--- src/rtl/des.sv ---
// rtl/des.sv - DES initial/final permutation stage, one registered 64-bit block per cycle.
// DES bit position p maps to vector index 64-p; output position k takes input position T[k].
module des #(
  parameter bit INVERSE_EN = 1'b1
) (
  input  logic        clk_i,
  input  logic        rst_i,
  input  logic        valid_i,
  input  logic        inv_i,
  input  logic [63:0] block_i,
  output logic [63:0] block_o,
  output logic        valid_o
);

  localparam int IP_T [64] = '{
    58, 50, 42, 34, 26, 18, 10, 2,
    60, 52, 44, 36, 28, 20, 12, 4,
    62, 54, 46, 38, 30, 22, 14, 6,
    64, 56, 48, 40, 32, 24, 16, 8,
    57, 49, 41, 33, 25, 17,  9, 1,
    59, 51, 43, 35, 27, 19, 11, 3,
    61, 53, 45, 37, 29, 21, 13, 5,
    63, 55, 47, 39, 31, 23, 15, 7
  };

  localparam int FP_T [64] = '{
    40, 8, 48, 16, 56, 24, 64, 32,
    39, 7, 47, 15, 55, 23, 63, 31,
    38, 6, 46, 14, 54, 22, 62, 30,
    37, 5, 45, 13, 53, 21, 61, 29,
    36, 4, 44, 12, 52, 20, 60, 28,
    35, 3, 43, 11, 51, 19, 59, 27,
    34, 2, 42, 10, 50, 18, 58, 26,
    33, 1, 41,  9, 49, 17, 57, 25
  };

  logic [63:0] ip_w;
  logic [63:0] fp_w;
  logic        sel_fp_w;
  logic [63:0] block_d, block_q;
  logic        valid_d, valid_q;

  for (genvar k = 1; k <= 64; k++) begin : g_ip
    assign ip_w[64-k] = block_i[64-IP_T[k-1]];
  end

  // Without INVERSE_EN the FP network is not built and inv_i has no effect.
  if (INVERSE_EN) begin : g_fp
    for (genvar k = 1; k <= 64; k++) begin : g_bit
      assign fp_w[64-k] = block_i[64-FP_T[k-1]];
    end
    assign sel_fp_w = inv_i;
  end else begin : g_no_fp
    assign fp_w     = ip_w;
    assign sel_fp_w = 1'b0;
  end

  always_comb begin
    block_d = block_q;
    valid_d = 1'b0;
    if (valid_i) begin
      block_d = sel_fp_w ? fp_w : ip_w;
      valid_d = 1'b1;
    end
  end

  always_ff @(posedge clk_i) begin
    if (rst_i) begin
      block_q <= 64'h0;
      valid_q <= 1'b0;
    end else begin
      block_q <= block_d;
      valid_q <= valid_d;
    end
  end

  assign block_o = block_q;
  assign valid_o = valid_q;

endmodule

--- config.mk ---
export PLATFORM = ihp-sg13g2
export DESIGN_NAME = des
export DESIGN_NICKNAME = d
export VERILOG_FILES = /design/src/rtl/des.sv
export SDC_FILE = /design/constraint.sdc
export NUM_CORES = 1
export LEC_CHECK = 0
export ABC_CLOCK_PERIOD_IN_PS = 1200
export BUFFER_PORTS_ARGS = -buffer_cell sg13g2_buf_1
export CORE_MARGIN = 25
export CORE_UTILIZATION = 38
export CTS_CLUSTER_SIZE = 4
export DETAILED_ROUTE_END_ITERATION = 8
export PLACE_DENSITY = 0.64
export SKIP_CTS_REPAIR_TIMING = 1
export SKIP_LAST_GASP = 1
export SLEW_MARGIN = 25
export SYNTH_ARGS = -nofsm -noshare
export SYNTH_HDL_FRONTEND = slang
export SYNTH_SLANG_ARGS = --single-unit
--- constraint.sdc ---
create_clock -name clk_i -period 1.2 [get_ports clk_i]
set_input_delay 0.06 -clock clk_i [delete_from_list [all_inputs] [get_ports clk_i]]
set_output_delay 0.06 -clock clk_i [all_outputs]
set_load 0.01 [all_outputs]
==> run summary, run 1 <==
The number of instances in the synthesized netlist is 355. The power per standard cell area came out at 608 nW/µm². The number of max-cap violations came out at 0.

At the worst endpoint, the arrival time is 1.17 ns. The final HPWL from detailed placement came out at 13500 µm. After routing, the total negative slack on setup checks comes to 0 ns. The vias per cell came out at 5.33. The post-layout utilization of the core came out at 0.605. The combined area of all synthesized cells is 6040 µm². The fraction of layout cells with a size suffix above 1 came out at 0.0376. The reg2reg setup slack is 0.38 ns. The clock sink count is 65. The via count of the first global-routing pass was 3315. The Metal3 wire length is 7470 µm.

The number of buffers between clock root and the deepest sink came out at 2. For this block, wires on Metal2 add up to 9230 µm. TritonCTS built the clock tree.

The aggregate routed wire length came out at 17500 µm. The first TritonRoute pass finished after 4 iterations. The last element of the critical path is block_o[26]$_SDFFE_PP0P_. The proportion of netlist area held by the largest area contributor came out at 0.527. The minimum period implied by the final worst setup slack came out at 0.965 ns. The tap cell count came out at 0.

Sorting the synthesized cells by area gives the leading types as sg13g2_dfrbpq_1 53%, sg13g2_o21ai_1 18%, sg13g2_a21oi_1 9.6%. The commonest cells after synthesis are 120 x sg13g2_o21ai_1, 65 x sg13g2_dfrbpq_1, 64 x sg13g2_a21oi_1, 64 x sg13g2_nand2b_1, 13 x sg13g2_buf_8. Averaged over all synthesized cells, the footprint is 17.0 µm².

The clock-pin slew of the registers on the worst-case setup and hold paths came out at 0.03 ns. The worst-path maximum fanout came out at 8. The most repeated cell in the gate-level netlist after synthesis is sg13g2_o21ai_1. On the final layout, the worst clock skew is 0 ns. The nature of the critical path endpoint is a register. The count of nets left with antenna violations once routing finished came out at 0. The mean routed wirelength per cell came out at 25.3 µm. The layout overhead on the synthesized area came out at 51.7%. Tracing the worst setup path back leads to its startpoint at inv_i. The buffer cell driving the clock tree root is sg13g2_buf_4. The number of DRC markers in iteration 0 came out at 268. The number of max-fanout violations in the final report is 1.

During placement, the flow inserted port buffers numbering 132. Across all hold checks on the routed design, the worst slack comes to -0.00394 ns. The final reports fail on hold timing, fanout limit. The synthesized flop and latch total is 65. The total Metal4 wirelength after detailed routing is 798 µm. The first-pass GRT wire length is 23400 µm. Counting cells, the worst reg-to-reg path comes to 3. The area of all placed cells without fillers is 9160 µm². In the synthesized netlist the dominant register cell turns out to be sg13g2_dfrbpq_1. The worst pin sits at a relative slew slack of 0.923. The worst setup path is launched from an input port. For the pin with the worst max-slew slack, the measured transition is 0.194 ns. The flow ran to the end, but the final reports show violations.

The CTS buffer count is 17. At the end of routability-driven placement, the weighted congestion stood at 0.568. After detailed routing, the number of remaining DRC violations is 0. For this run, the number of Yosys warnings is 1.

The worst hold path cell count came out at 3. The required time of the critical path is 1.41 ns. The initial antenna violation count is 0. The static leakage came out at 438 nW. Entering global routing, the biggest net connects 17 pins. The final-report setup violation count came out at 0.

For this configuration, the core starts out at a cell density of 0.399. Dividing the final minimum period by the clock period gives 0.804. The count of different cell masters after synthesis is 13.

The share of the Yosys chip area taken by registers is 0.527. The total placed instance area is 7450 µm². The maximum frequency from static timing analysis came out at 1040 MHz.

The cell row count is 32. The floorplan step set the die width to 176 µm. The uppermost metal layer occupied by signal nets is Metal5. Setup repair after global routing left no endpoint under its margin. Clock latency on the worst-skew pair, taken at its later pin, is 0.33 ns. The number of inserted diodes came out at 0. The biggest area contributor in the post-synthesis netlist is sg13g2_dfrbpq_1. The floorplan die area is 31000 µm². The class of the worst hold path is input port to register. The vertical die dimension came out at 176 µm. The global-route congestion overflow total came out at 0. The startpoint identified for the worst register-to-register timing path is block_o[18]$_SDFFE_PP0P_. Across every metal layer, demand over resource in global routing totals 0.0699.

The final hold violation count is 1. For this design the top-level I/O count stands at 133. The count of nets after finishing is 746.

The worst register-to-register path ends at block_o[18]$_SDFFE_PP0P_. The number of slew-limit violations in the final report came out at 0. The placeable core region is 15200 µm².

The maximum resistive drop on vdd is 0.0146 V. The H-tree level count is 4. The setup path with the least slack is of type input port to register. The vias after detailed routing came out at 3682.
-- worst min-delay path by stage --
stage | to | slack [ns] | startpoint
finish | block_o[13]$_SDFFE_PP0P_ | -0.004 | block_i[19]
floorplan | block_o[18]$_SDFFE_PP0P_ | 0.11 | rst_i
global placement | block_o[45]$_SDFFE_PP0P_ | 0.23 | block_i[18]
CTS | block_o[18]$_SDFFE_PP0P_ | -0.11 | block_i[45]
detailed placement | block_o[18]$_SDFFE_PP0P_ | 0.24 | block_i[45]
global route | block_o[29]$_SDFFE_PP0P_ | 0.006 | block_i[20]
-- power by group --
group,internal [W],switching [W],total [W]
logic,0.000360,0.000363,0.000722
clock network,0.00104,0.000657,0.00170
registers,0.00310,0.0000526,0.00315
total,0.00450,0.00107,0.00557
-- per-layer routing --
layer / global-route usage / vias up
Metal1: - / 1880
Metal2: 0.172 / 1681
Metal3: 0.114 / 119
Metal4: 0 / 2
Metal5: 0 / -
-- layout make-up --
cell class	instances	area, µm²
Clock buffer	17	392
Inverter	1	10.9
Sequential cell	65	3180
Multi-Input combinational cell	253	2290
Fill cell	836	5990
Clock inverter	15	81.6
Tie cell	65	472
Timing Repair Buffer	275	2730
-- per-stage QoR --
stage / cells / setup WS, ns / hold WS [ns] / power (W)
final: 691 / 0.235 / -0.00394 / 0.00557
after global routing: 691 / 0.179 / 0.00591 / 0.00581
after CTS: 615 / 0.446 / -0.108 / 0.00546
after detailed placement: 583 / 0.261 / 0.244 / 0.00374
after global placement: 582 / 0.296 / 0.234 / 0.00372
after floorplan: 419 / 0.641 / 0.113 / 0.00351
-- state kept, by name, indices dropped and copies added, names as in the netlist --
name	cells
block_o	64
valid_o	1
-- logic make-up after synthesis --
kind of cell | share of synthesized area
other | 0.00120
buffers and inverters | 0.0928
AND/OR/NAND/NOR | 0.102
AO/OA/AOI/OAI | 0.276
flip-flops | 0.527
-- worst max-delay path: stages --
cell and delay, ns:
sg13g2_buf_1 0.12, sg13g2_buf_8 0.11, sg13g2_buf_1 0.11, sg13g2_buf_1 0.18
sg13g2_nand2b_1 0.09, sg13g2_o21ai_1 0.05, sg13g2_dlygate4sd3_1 0.39, sg13g2_a21oi_1 0.06
-- placed cells by master (no fill, tap or decap) --
cell type	n
sg13g2_dlygate4sd3_1	76
sg13g2_tiehi	65
sg13g2_nor2b_1	1
sg13g2_a21oi_1	64
sg13g2_buf_1	191
sg13g2_inv_1	15
sg13g2_o21ai_1	120
sg13g2_dfrbpq_1	65
sg13g2_buf_4	2
sg13g2_nand2_1	4
sg13g2_buf_2	5
sg13g2_buf_8	18
sg13g2_nand2b_1	64
sg13g2_inv_4	1
(Power assumes the default switching activity.)
==> inputs of run 2 (changes only) <==
--- a/config.mk
+++ b/config.mk
@@ -5,7 +5,7 @@
 export SDC_FILE = /design/constraint.sdc
 export NUM_CORES = 1
 export LEC_CHECK = 0
-export ABC_CLOCK_PERIOD_IN_PS = 1200
+export ABC_CLOCK_PERIOD_IN_PS = 960
 export BUFFER_PORTS_ARGS = -buffer_cell sg13g2_buf_1
 export CORE_MARGIN = 25
 export CORE_UTILIZATION = 38
==> constraint.sdc (replaced) <==
create_clock -name clk_i -period 0.96 [get_ports clk_i]
set_input_delay 0.048 -clock clk_i [delete_from_list [all_inputs] [get_ports clk_i]]
set_output_delay 0.048 -clock clk_i [all_outputs]
set_load 0.01 [all_outputs]
==> run 2 against run 1 <==
The flow still finishes with violations (hold timing, fanout limit). Sequential cell count unchanged. First-iteration DRC count decreased by 35%. Sequential share of layout area decreased by 0.67 points. Total power increased by 26%. Cell count decreased by 1.0%. Cell area increased by 2.0%. Via count decreased by 4.5%. Critical path type unchanged. Critical endpoint is now block_o[8]$_SDFFE_PP0P_. Largest cell class unchanged. Largest power group unchanged.
==> run summary, run 2 (synthesis gave the netlist of run 1 again) <==
The placeable core region came out at 15200 µm² (unchanged). The count of fill cells added during filler insertion came out at 791 (-5.4%). The final HPWL from detailed placement came out at 13000 µm (-3.7%).

The H-tree level count came out at 4 (unchanged). The clock sink count came out at 65 (unchanged). The required time of the critical path is 1.17 ns (-0.24 ns).

The transition time of the tightest slew-check pin came out at 0.242 ns (+0.0478 ns). The maximum resistive drop on vdd came out at 0.0116 V (-20%). The tap cell count is 0 (unchanged).

The overall global routing resource usage came out at 0.0662 (-0.00367). The number of DRC markers in iteration 0 is 175 (-35%). The clock tree from TritonCTS is done.

The cell row count was 32 (unchanged). The vias per cell is 5.14 (-3.5%). Dividing the final minimum period by the clock period gives 0.929. The aggregate routed wire length is 17000 µm (-2.6%). The number of slew-limit violations in the final report was 0 (unchanged).

The power per standard cell area came out at 749 nW/µm² (+23%). The final hold violation count is 3 (+2). The number of buffers inserted by port buffering came out at 132 (unchanged). The floorplan die area came out at 31000 µm² (unchanged). The vias after detailed routing is 3516 (-4.5%).

The number of inserted diodes is 0 (unchanged). The final worst hold slack was -0.0237 ns (-0.0198 ns). The mean routed wirelength per cell came out at 24.9 µm (-1.6%).

The final routed DRC violation total came out at 0 (unchanged). In the layout the commonest cells are 161 x sg13g2_buf_1, 120 x sg13g2_o21ai_1, 77 x sg13g2_dlygate4sd3_1, 65 x sg13g2_dfrbpq_1, 65 x sg13g2_tiehi. The Metal3 wire length is 7090 µm (-5.0%). The chip width is 176 µm (unchanged). Leaving out fill and tap cells, the most frequent cell in the layout is sg13g2_buf_1. The Metal2 wire length came to 9130 µm (-1.1%).

The clock-pin slew of the registers on the worst-case setup and hold paths is 0.03 ns (about the same). The global-route congestion overflow total came out at 0 (unchanged). The total placed cells including tap cells is 575 (-1.4%). The relative slew slack came out at 0.904 (-0.0191). Subtracting the final worst setup slack from the clock period gives 0.892 ns. The total placed instance area came out at 7610 µm² (+2.2%).

The first-pass iteration count of the detailed router was 4 (unchanged). The checks that failed: hold timing, fanout limit. The path class of the tightest hold or removal check is input port to register. The arrival time at the worst endpoint came to 1.10 ns (-0.07 ns). The area of all placed cells without fillers came out at 9340 µm² (+2.0%). The number of max-fanout violations in the final report is 1 (unchanged). The worst setup slack after layout is 0.0677 ns (-0.168 ns). Clock tree synthesis selected as its root buffer the cell sg13g2_buf_4. The post-layout utilization of the core was 0.616 (+0.0119). The effective utilization at floorplan was 0.399 (unchanged). The number of max-cap violations came to 0 (unchanged).

The via count of the first global-routing pass is 3275 (-1.2%). The flip-flop count of the largest register, all copies and words added is 64 (unchanged). STA classifies the critical path startpoint as an input port. The worst clock skew is 0 ns (unchanged).

The insertion delay to the later sink of the worst-skew pair is 0.32 ns (about the same). The flow ran to the end, but the final reports show violations. Derived from the worst setup path, the maximum achievable clock frequency is 1120 MHz. The final-report setup violation count came out at 0 (unchanged). The sum of negative setup slack came out at 0 ns (unchanged). The first-pass GRT wire length came out at 22500 µm (-3.6%). The minimum setup slack after placement is 0.0991 ns (-0.162 ns). The worst-path maximum fanout came out at 2 (-6). The final standard cell count with taps included and fillers excluded is 684 (-1.0%). The fraction of layout cells with a size suffix above 1 is 0.0702 (+0.0325). The global placer's final weighted congestion is 0.565 (-0.48%). The static leakage is 437 nW (-0.22%). The number of buffers between clock root and the deepest sink came out at 2 (unchanged).

The largest net degree at the start of global routing came to 17 (unchanged). The critical path in this run is classified as input port to register. Setup repair after global routing left no endpoint under its margin. The count of nets after finishing came out at 739 (-0.94%).

The total Metal4 wirelength after detailed routing came out at 830 µm (+4.0%). The CTS buffer count is 17 (unchanged). The initial antenna violation count came out at 0 (unchanged). The remaining number of nets flagged by the antenna check after routing is 0 (unchanged). In this run the top signal layer used is Metal4. The worst setup path is captured at a register. The vertical die dimension came out at 176 µm (unchanged). The count of boundary I/O pins came to 133 (unchanged).

The layout overhead on the synthesized area came out at 54.7%.
[run 2: path summary, 6_finish.rpt]
kind,startpoint,endpoint,slack [ns],cells past startpoint
max,block_i[38],block_o[8]$_SDFFE_PP0P_,0.07,6
min,block_i[12],block_o[54]$_SDFFE_PP0P_,-0.02,3
min reg2reg,block_o[31]$_SDFFE_PP0P_,block_o[31]$_SDFFE_PP0P_,0.32,2
max reg2reg,block_o[21]$_SDFFE_PP0P_,block_o[21]$_SDFFE_PP0P_,0.12,3
[run 2: through the flow]
step                power (W)  hold WS [ns]
floorplan             0.00438         0.101
global route          0.00731      -0.00155
finish                0.00700       -0.0237
global placement      0.00470         0.223
CTS                   0.00685        -0.120
detailed placement    0.00471         0.225
[run 2: cell type report]
cell class,count,area (µm²),area share
inverter,1,10.9,0.00117
multi-input combinational,253,2290,0.245
tie,65,472,0.0505
sequential,65,3180,0.341
timing repair buffer,268,2910,0.312
clock buffer,17,392,0.0419
clock inverter,15,81.6,0.00874
[run 2: where the power goes]
| group | internal [W] | switching, W | total [W] |
|---|---|---|---|
| clock | 0.00130 | 0.000811 | 0.00211 |
| combinational | 0.000494 | 0.000454 | 0.000947 |
| sequential | 0.00387 | 0.0000653 | 0.00394 |
[run 2: critical path: stages]
cell	delay, ns
sg13g2_dlygate4sd3_1	0.36
sg13g2_buf_1	0.08
sg13g2_nand2b_1	0.10
sg13g2_o21ai_1	0.06
sg13g2_dlygate4sd3_1	0.40
sg13g2_a21oi_1	0.06
[run 2: metal layers]
metal   up-vias  global-route usage
Metal3       98               0.108
Metal5        -                   0
Metal4        0                   0
Metal2     1551               0.163
Metal1     1867                   -
==> inputs of run 3 (changes only) <==
--- a/config.mk
+++ b/config.mk
@@ -9,6 +9,7 @@
 export BUFFER_PORTS_ARGS = -buffer_cell sg13g2_buf_1
 export CORE_MARGIN = 25
 export CORE_UTILIZATION = 38
+export CTS_BUF_LIST = sg13g2_buf_4
 export CTS_CLUSTER_SIZE = 4
 export DETAILED_ROUTE_END_ITERATION = 8
 export PLACE_DENSITY = 0.64
==> run 3 against run 2 <==
The run ends with fanout limit unresolved. Combinational power fell by 12%. Core utilization fell by 5.2 points. Non-clock buffer count fell by 39. Highest routed layer unchanged. Sequential cell count did not move. Clock-buffer cell count did not move.
==> run summary, run 3 (synthesis gave the netlist of run 1 again) <==
The aggregate routed wire length came out at 16000 µm (-6.1%). The final-report setup violation count came out at 0 (unchanged). The worst clock skew is 0 ns (unchanged). The layout overhead on the synthesized area is 41.7%. The internal power component came out at 0.00495 W (-13%). The clock tree from TritonCTS is done.

The worst-path maximum fanout is 8 (+6). Traced cell by cell, the critical path runs through dlygate4sd3_1 > buf_1 > inv_4 > buf_2 > buf_1 > o21ai_1 > a21oi_1. The maximum resistive drop on vdd is 0.0105 V (-9.4%). The net switching power figure came out at 0.00119 W (-11%).

The setup path with the least slack is of type input port to register. The family with the most delay on the worst path is buffers and inverters. The worst setup path is captured at a register. The via count of the first global-routing pass came out at 3275 (unchanged). The count of boundary I/O pins is 133 (unchanged). The post-layout utilization of the core came out at 0.565 (-0.0516).

Among all stages on the critical path, the largest delay is contributed by sg13g2_dlygate4sd3_1. The library cells used most frequently in the layout, excluding fill and tap cells, are 161 x sg13g2_buf_1, 120 x sg13g2_o21ai_1, 65 x sg13g2_dfrbpq_1, 65 x sg13g2_tiehi. The power per standard cell area came out at 717 nW/µm² (-4.3%). The first-pass iteration count of the detailed router came to 4 (unchanged).

The run finished, with violations left. The required time of the critical path came out at 1.12 ns (-0.05 ns). The vias per cell was 5.13 (-0.29%). The number of DRC markers in iteration 0 was 144 (-18%).

Setup repair after global routing left no endpoint under its margin. The mean routed wirelength per cell came to 24.8 µm (-0.46%). In this run the clock root is driven by a sg13g2_buf_4.

The sequential fraction of design power was 0.641 (+0.078). The checks that failed: fanout limit. The clock share of power came out at 0.224 (-0.078). The final hold violation count was 0 (-3).

The number of buffer and inverter stages on the critical path was 5 (+2). The worst setup slack after layout was 0.0632 ns (-0.00445 ns). The number of buffers inserted by port buffering came to 132 (unchanged). The global placer's final weighted congestion is 0.565 (unchanged).

The largest net degree at the start of global routing came out at 17 (unchanged). The remaining number of nets flagged by the antenna check after routing came out at 0 (unchanged). The overall global routing resource usage is 0.0665 (+0.000316). The number of buffers between clock root and the deepest sink was 2 (unchanged). The count of nets after finishing came out at 700 (-5.3%). The delay of the slowest cell on the worst path is 0.36 ns (-0.04 ns). The sum of negative setup slack is 0 ns (unchanged).

The nature of the critical path startpoint is an input port. The initial antenna violation count came out at 0 (unchanged). The minimum period implied by the final worst setup slack came out at 0.897 ns (+0.00445 ns). The minimum setup slack after placement is 0.0991 ns (unchanged).

The number of inserted diodes came out at 0 (unchanged). The insertion delay to the later sink of the worst-skew pair came out at 0.28 ns (-0.04 ns). The first-pass GRT wire length is 22500 µm (-0.13%). The library cell used most frequently in the layout, excluding fill and tap cells, is sg13g2_buf_1. The final HPWL from detailed placement was 13000 µm (unchanged).

The final routed DRC violation total is 0 (unchanged). The global-route congestion overflow total was 0 (unchanged). The arrival time at the worst endpoint is 1.05 ns (-0.05 ns). The maximum frequency from static timing analysis is 1120 MHz (-0.50%). The number of max-cap violations was 0 (unchanged).

The relative slew slack is 0.905 (+0.00171). The floorplan die area is 31000 µm² (unchanged). The tap cell count came to 0 (unchanged).

The fraction of layout cells with a size suffix above 1 is 0.0744 (+0.00424). The clock-pin slew of the registers on the worst-case setup and hold paths is 0.04 ns (about the same). The cell row count came out at 32 (unchanged). The logic gate share of total power is 0.135 (about the same).

The CTS buffer count came out at 17 (unchanged). The vertical die dimension came out at 176 µm (unchanged). The vias after detailed routing is 3306 (-6.0%). The post-route fraction of the period consumed by the critical path came to 0.934 (+0.00463). The number of max-fanout violations in the final report is 1 (unchanged). The effective utilization at floorplan is 0.399 (unchanged). The number of slew-limit violations in the final report came to 0 (unchanged). The clock sink count came out at 65 (unchanged).

The cell repeated most along the worst path is sg13g2_buf_1. The class of the worst hold path is input port to register. The chip width was 176 µm (unchanged).

The flip-flop count of the largest register, all copies and words added came out at 64 (unchanged). The placeable core region is 15200 µm² (unchanged). The static leakage is 463 nW (+5.9%). The proportion of total power due to net switching came out at 0.193 (+0.00306). The transition time of the tightest slew-check pin came out at 0.237 ns (-0.00428 ns). The H-tree level count is 4 (unchanged).
-- run 3: power groups by stage --
stage / Sequential (W) / Combinational [W] / Clock, W
after global placement: 0.00397 / 0.000726 / 0
after global routing: 0.00394 / 0.000924 / 0.00158
after floorplan: 0.00400 / 0.000385 / 0
final: 0.00393 / 0.000829 / 0.00138
after CTS: 0.00393 / 0.000738 / 0.00143
after detailed placement: 0.00398 / 0.000734 / 0
-- run 3: cell type report --
type	count	area, µm²
Fill cell	860	6590
Sequential cell	65	3180
Multi-Input combinational cell	253	2290
Timing Repair Buffer	229	2280
Tie cell	65	472
Clock buffer	17	247
Clock inverter	15	81.6
Inverter	1	10.9
-- run 3: path summary, 6_finish.rpt --
check,cells past startpoint,end,slack (ns),start
setup / recovery,7,block_o[4]$_SDFFE_PP0P_,0.06,rst_i
hold / removal,3,block_o[35]$_SDFFE_PP0P_,0.007,block_i[32]
setup reg to reg,3,block_o[21]$_SDFFE_PP0P_,0.12,block_o[21]$_SDFFE_PP0P_
hold reg to reg,2,block_o[5]$_SDFFE_PP0P_,0.32,block_o[5]$_SDFFE_PP0P_
-- run 3: tightest hold or removal path: stages --
cell            delay (ns)
sg13g2_buf_1          0.06
sg13g2_o21ai_1        0.09
sg13g2_a21oi_1        0.06
-- run 3: through the flow --
stage / area (µm²) / std cells / total power (W) / hold slack, ns
floorplan: 6500 / 419 / 0.00438 / 0.101
global placement: 7610 / 575 / 0.00470 / 0.223
detailed placement: 7610 / 575 / 0.00471 / 0.225
CTS: 7940 / 607 / 0.00610 / -0.0758
global route: 8560 / 645 / 0.00644 / -0.000875
finish: 8560 / 645 / 0.00614 / 0.00652
-- run 3: metal layers --
metal	track usage	wire length [µm]	vias up
Metal1	-	-	1791
Metal4	0	165	0
Metal5	0	0	-
Metal2	0.164	8860	1482
Metal3	0.108	6980	33
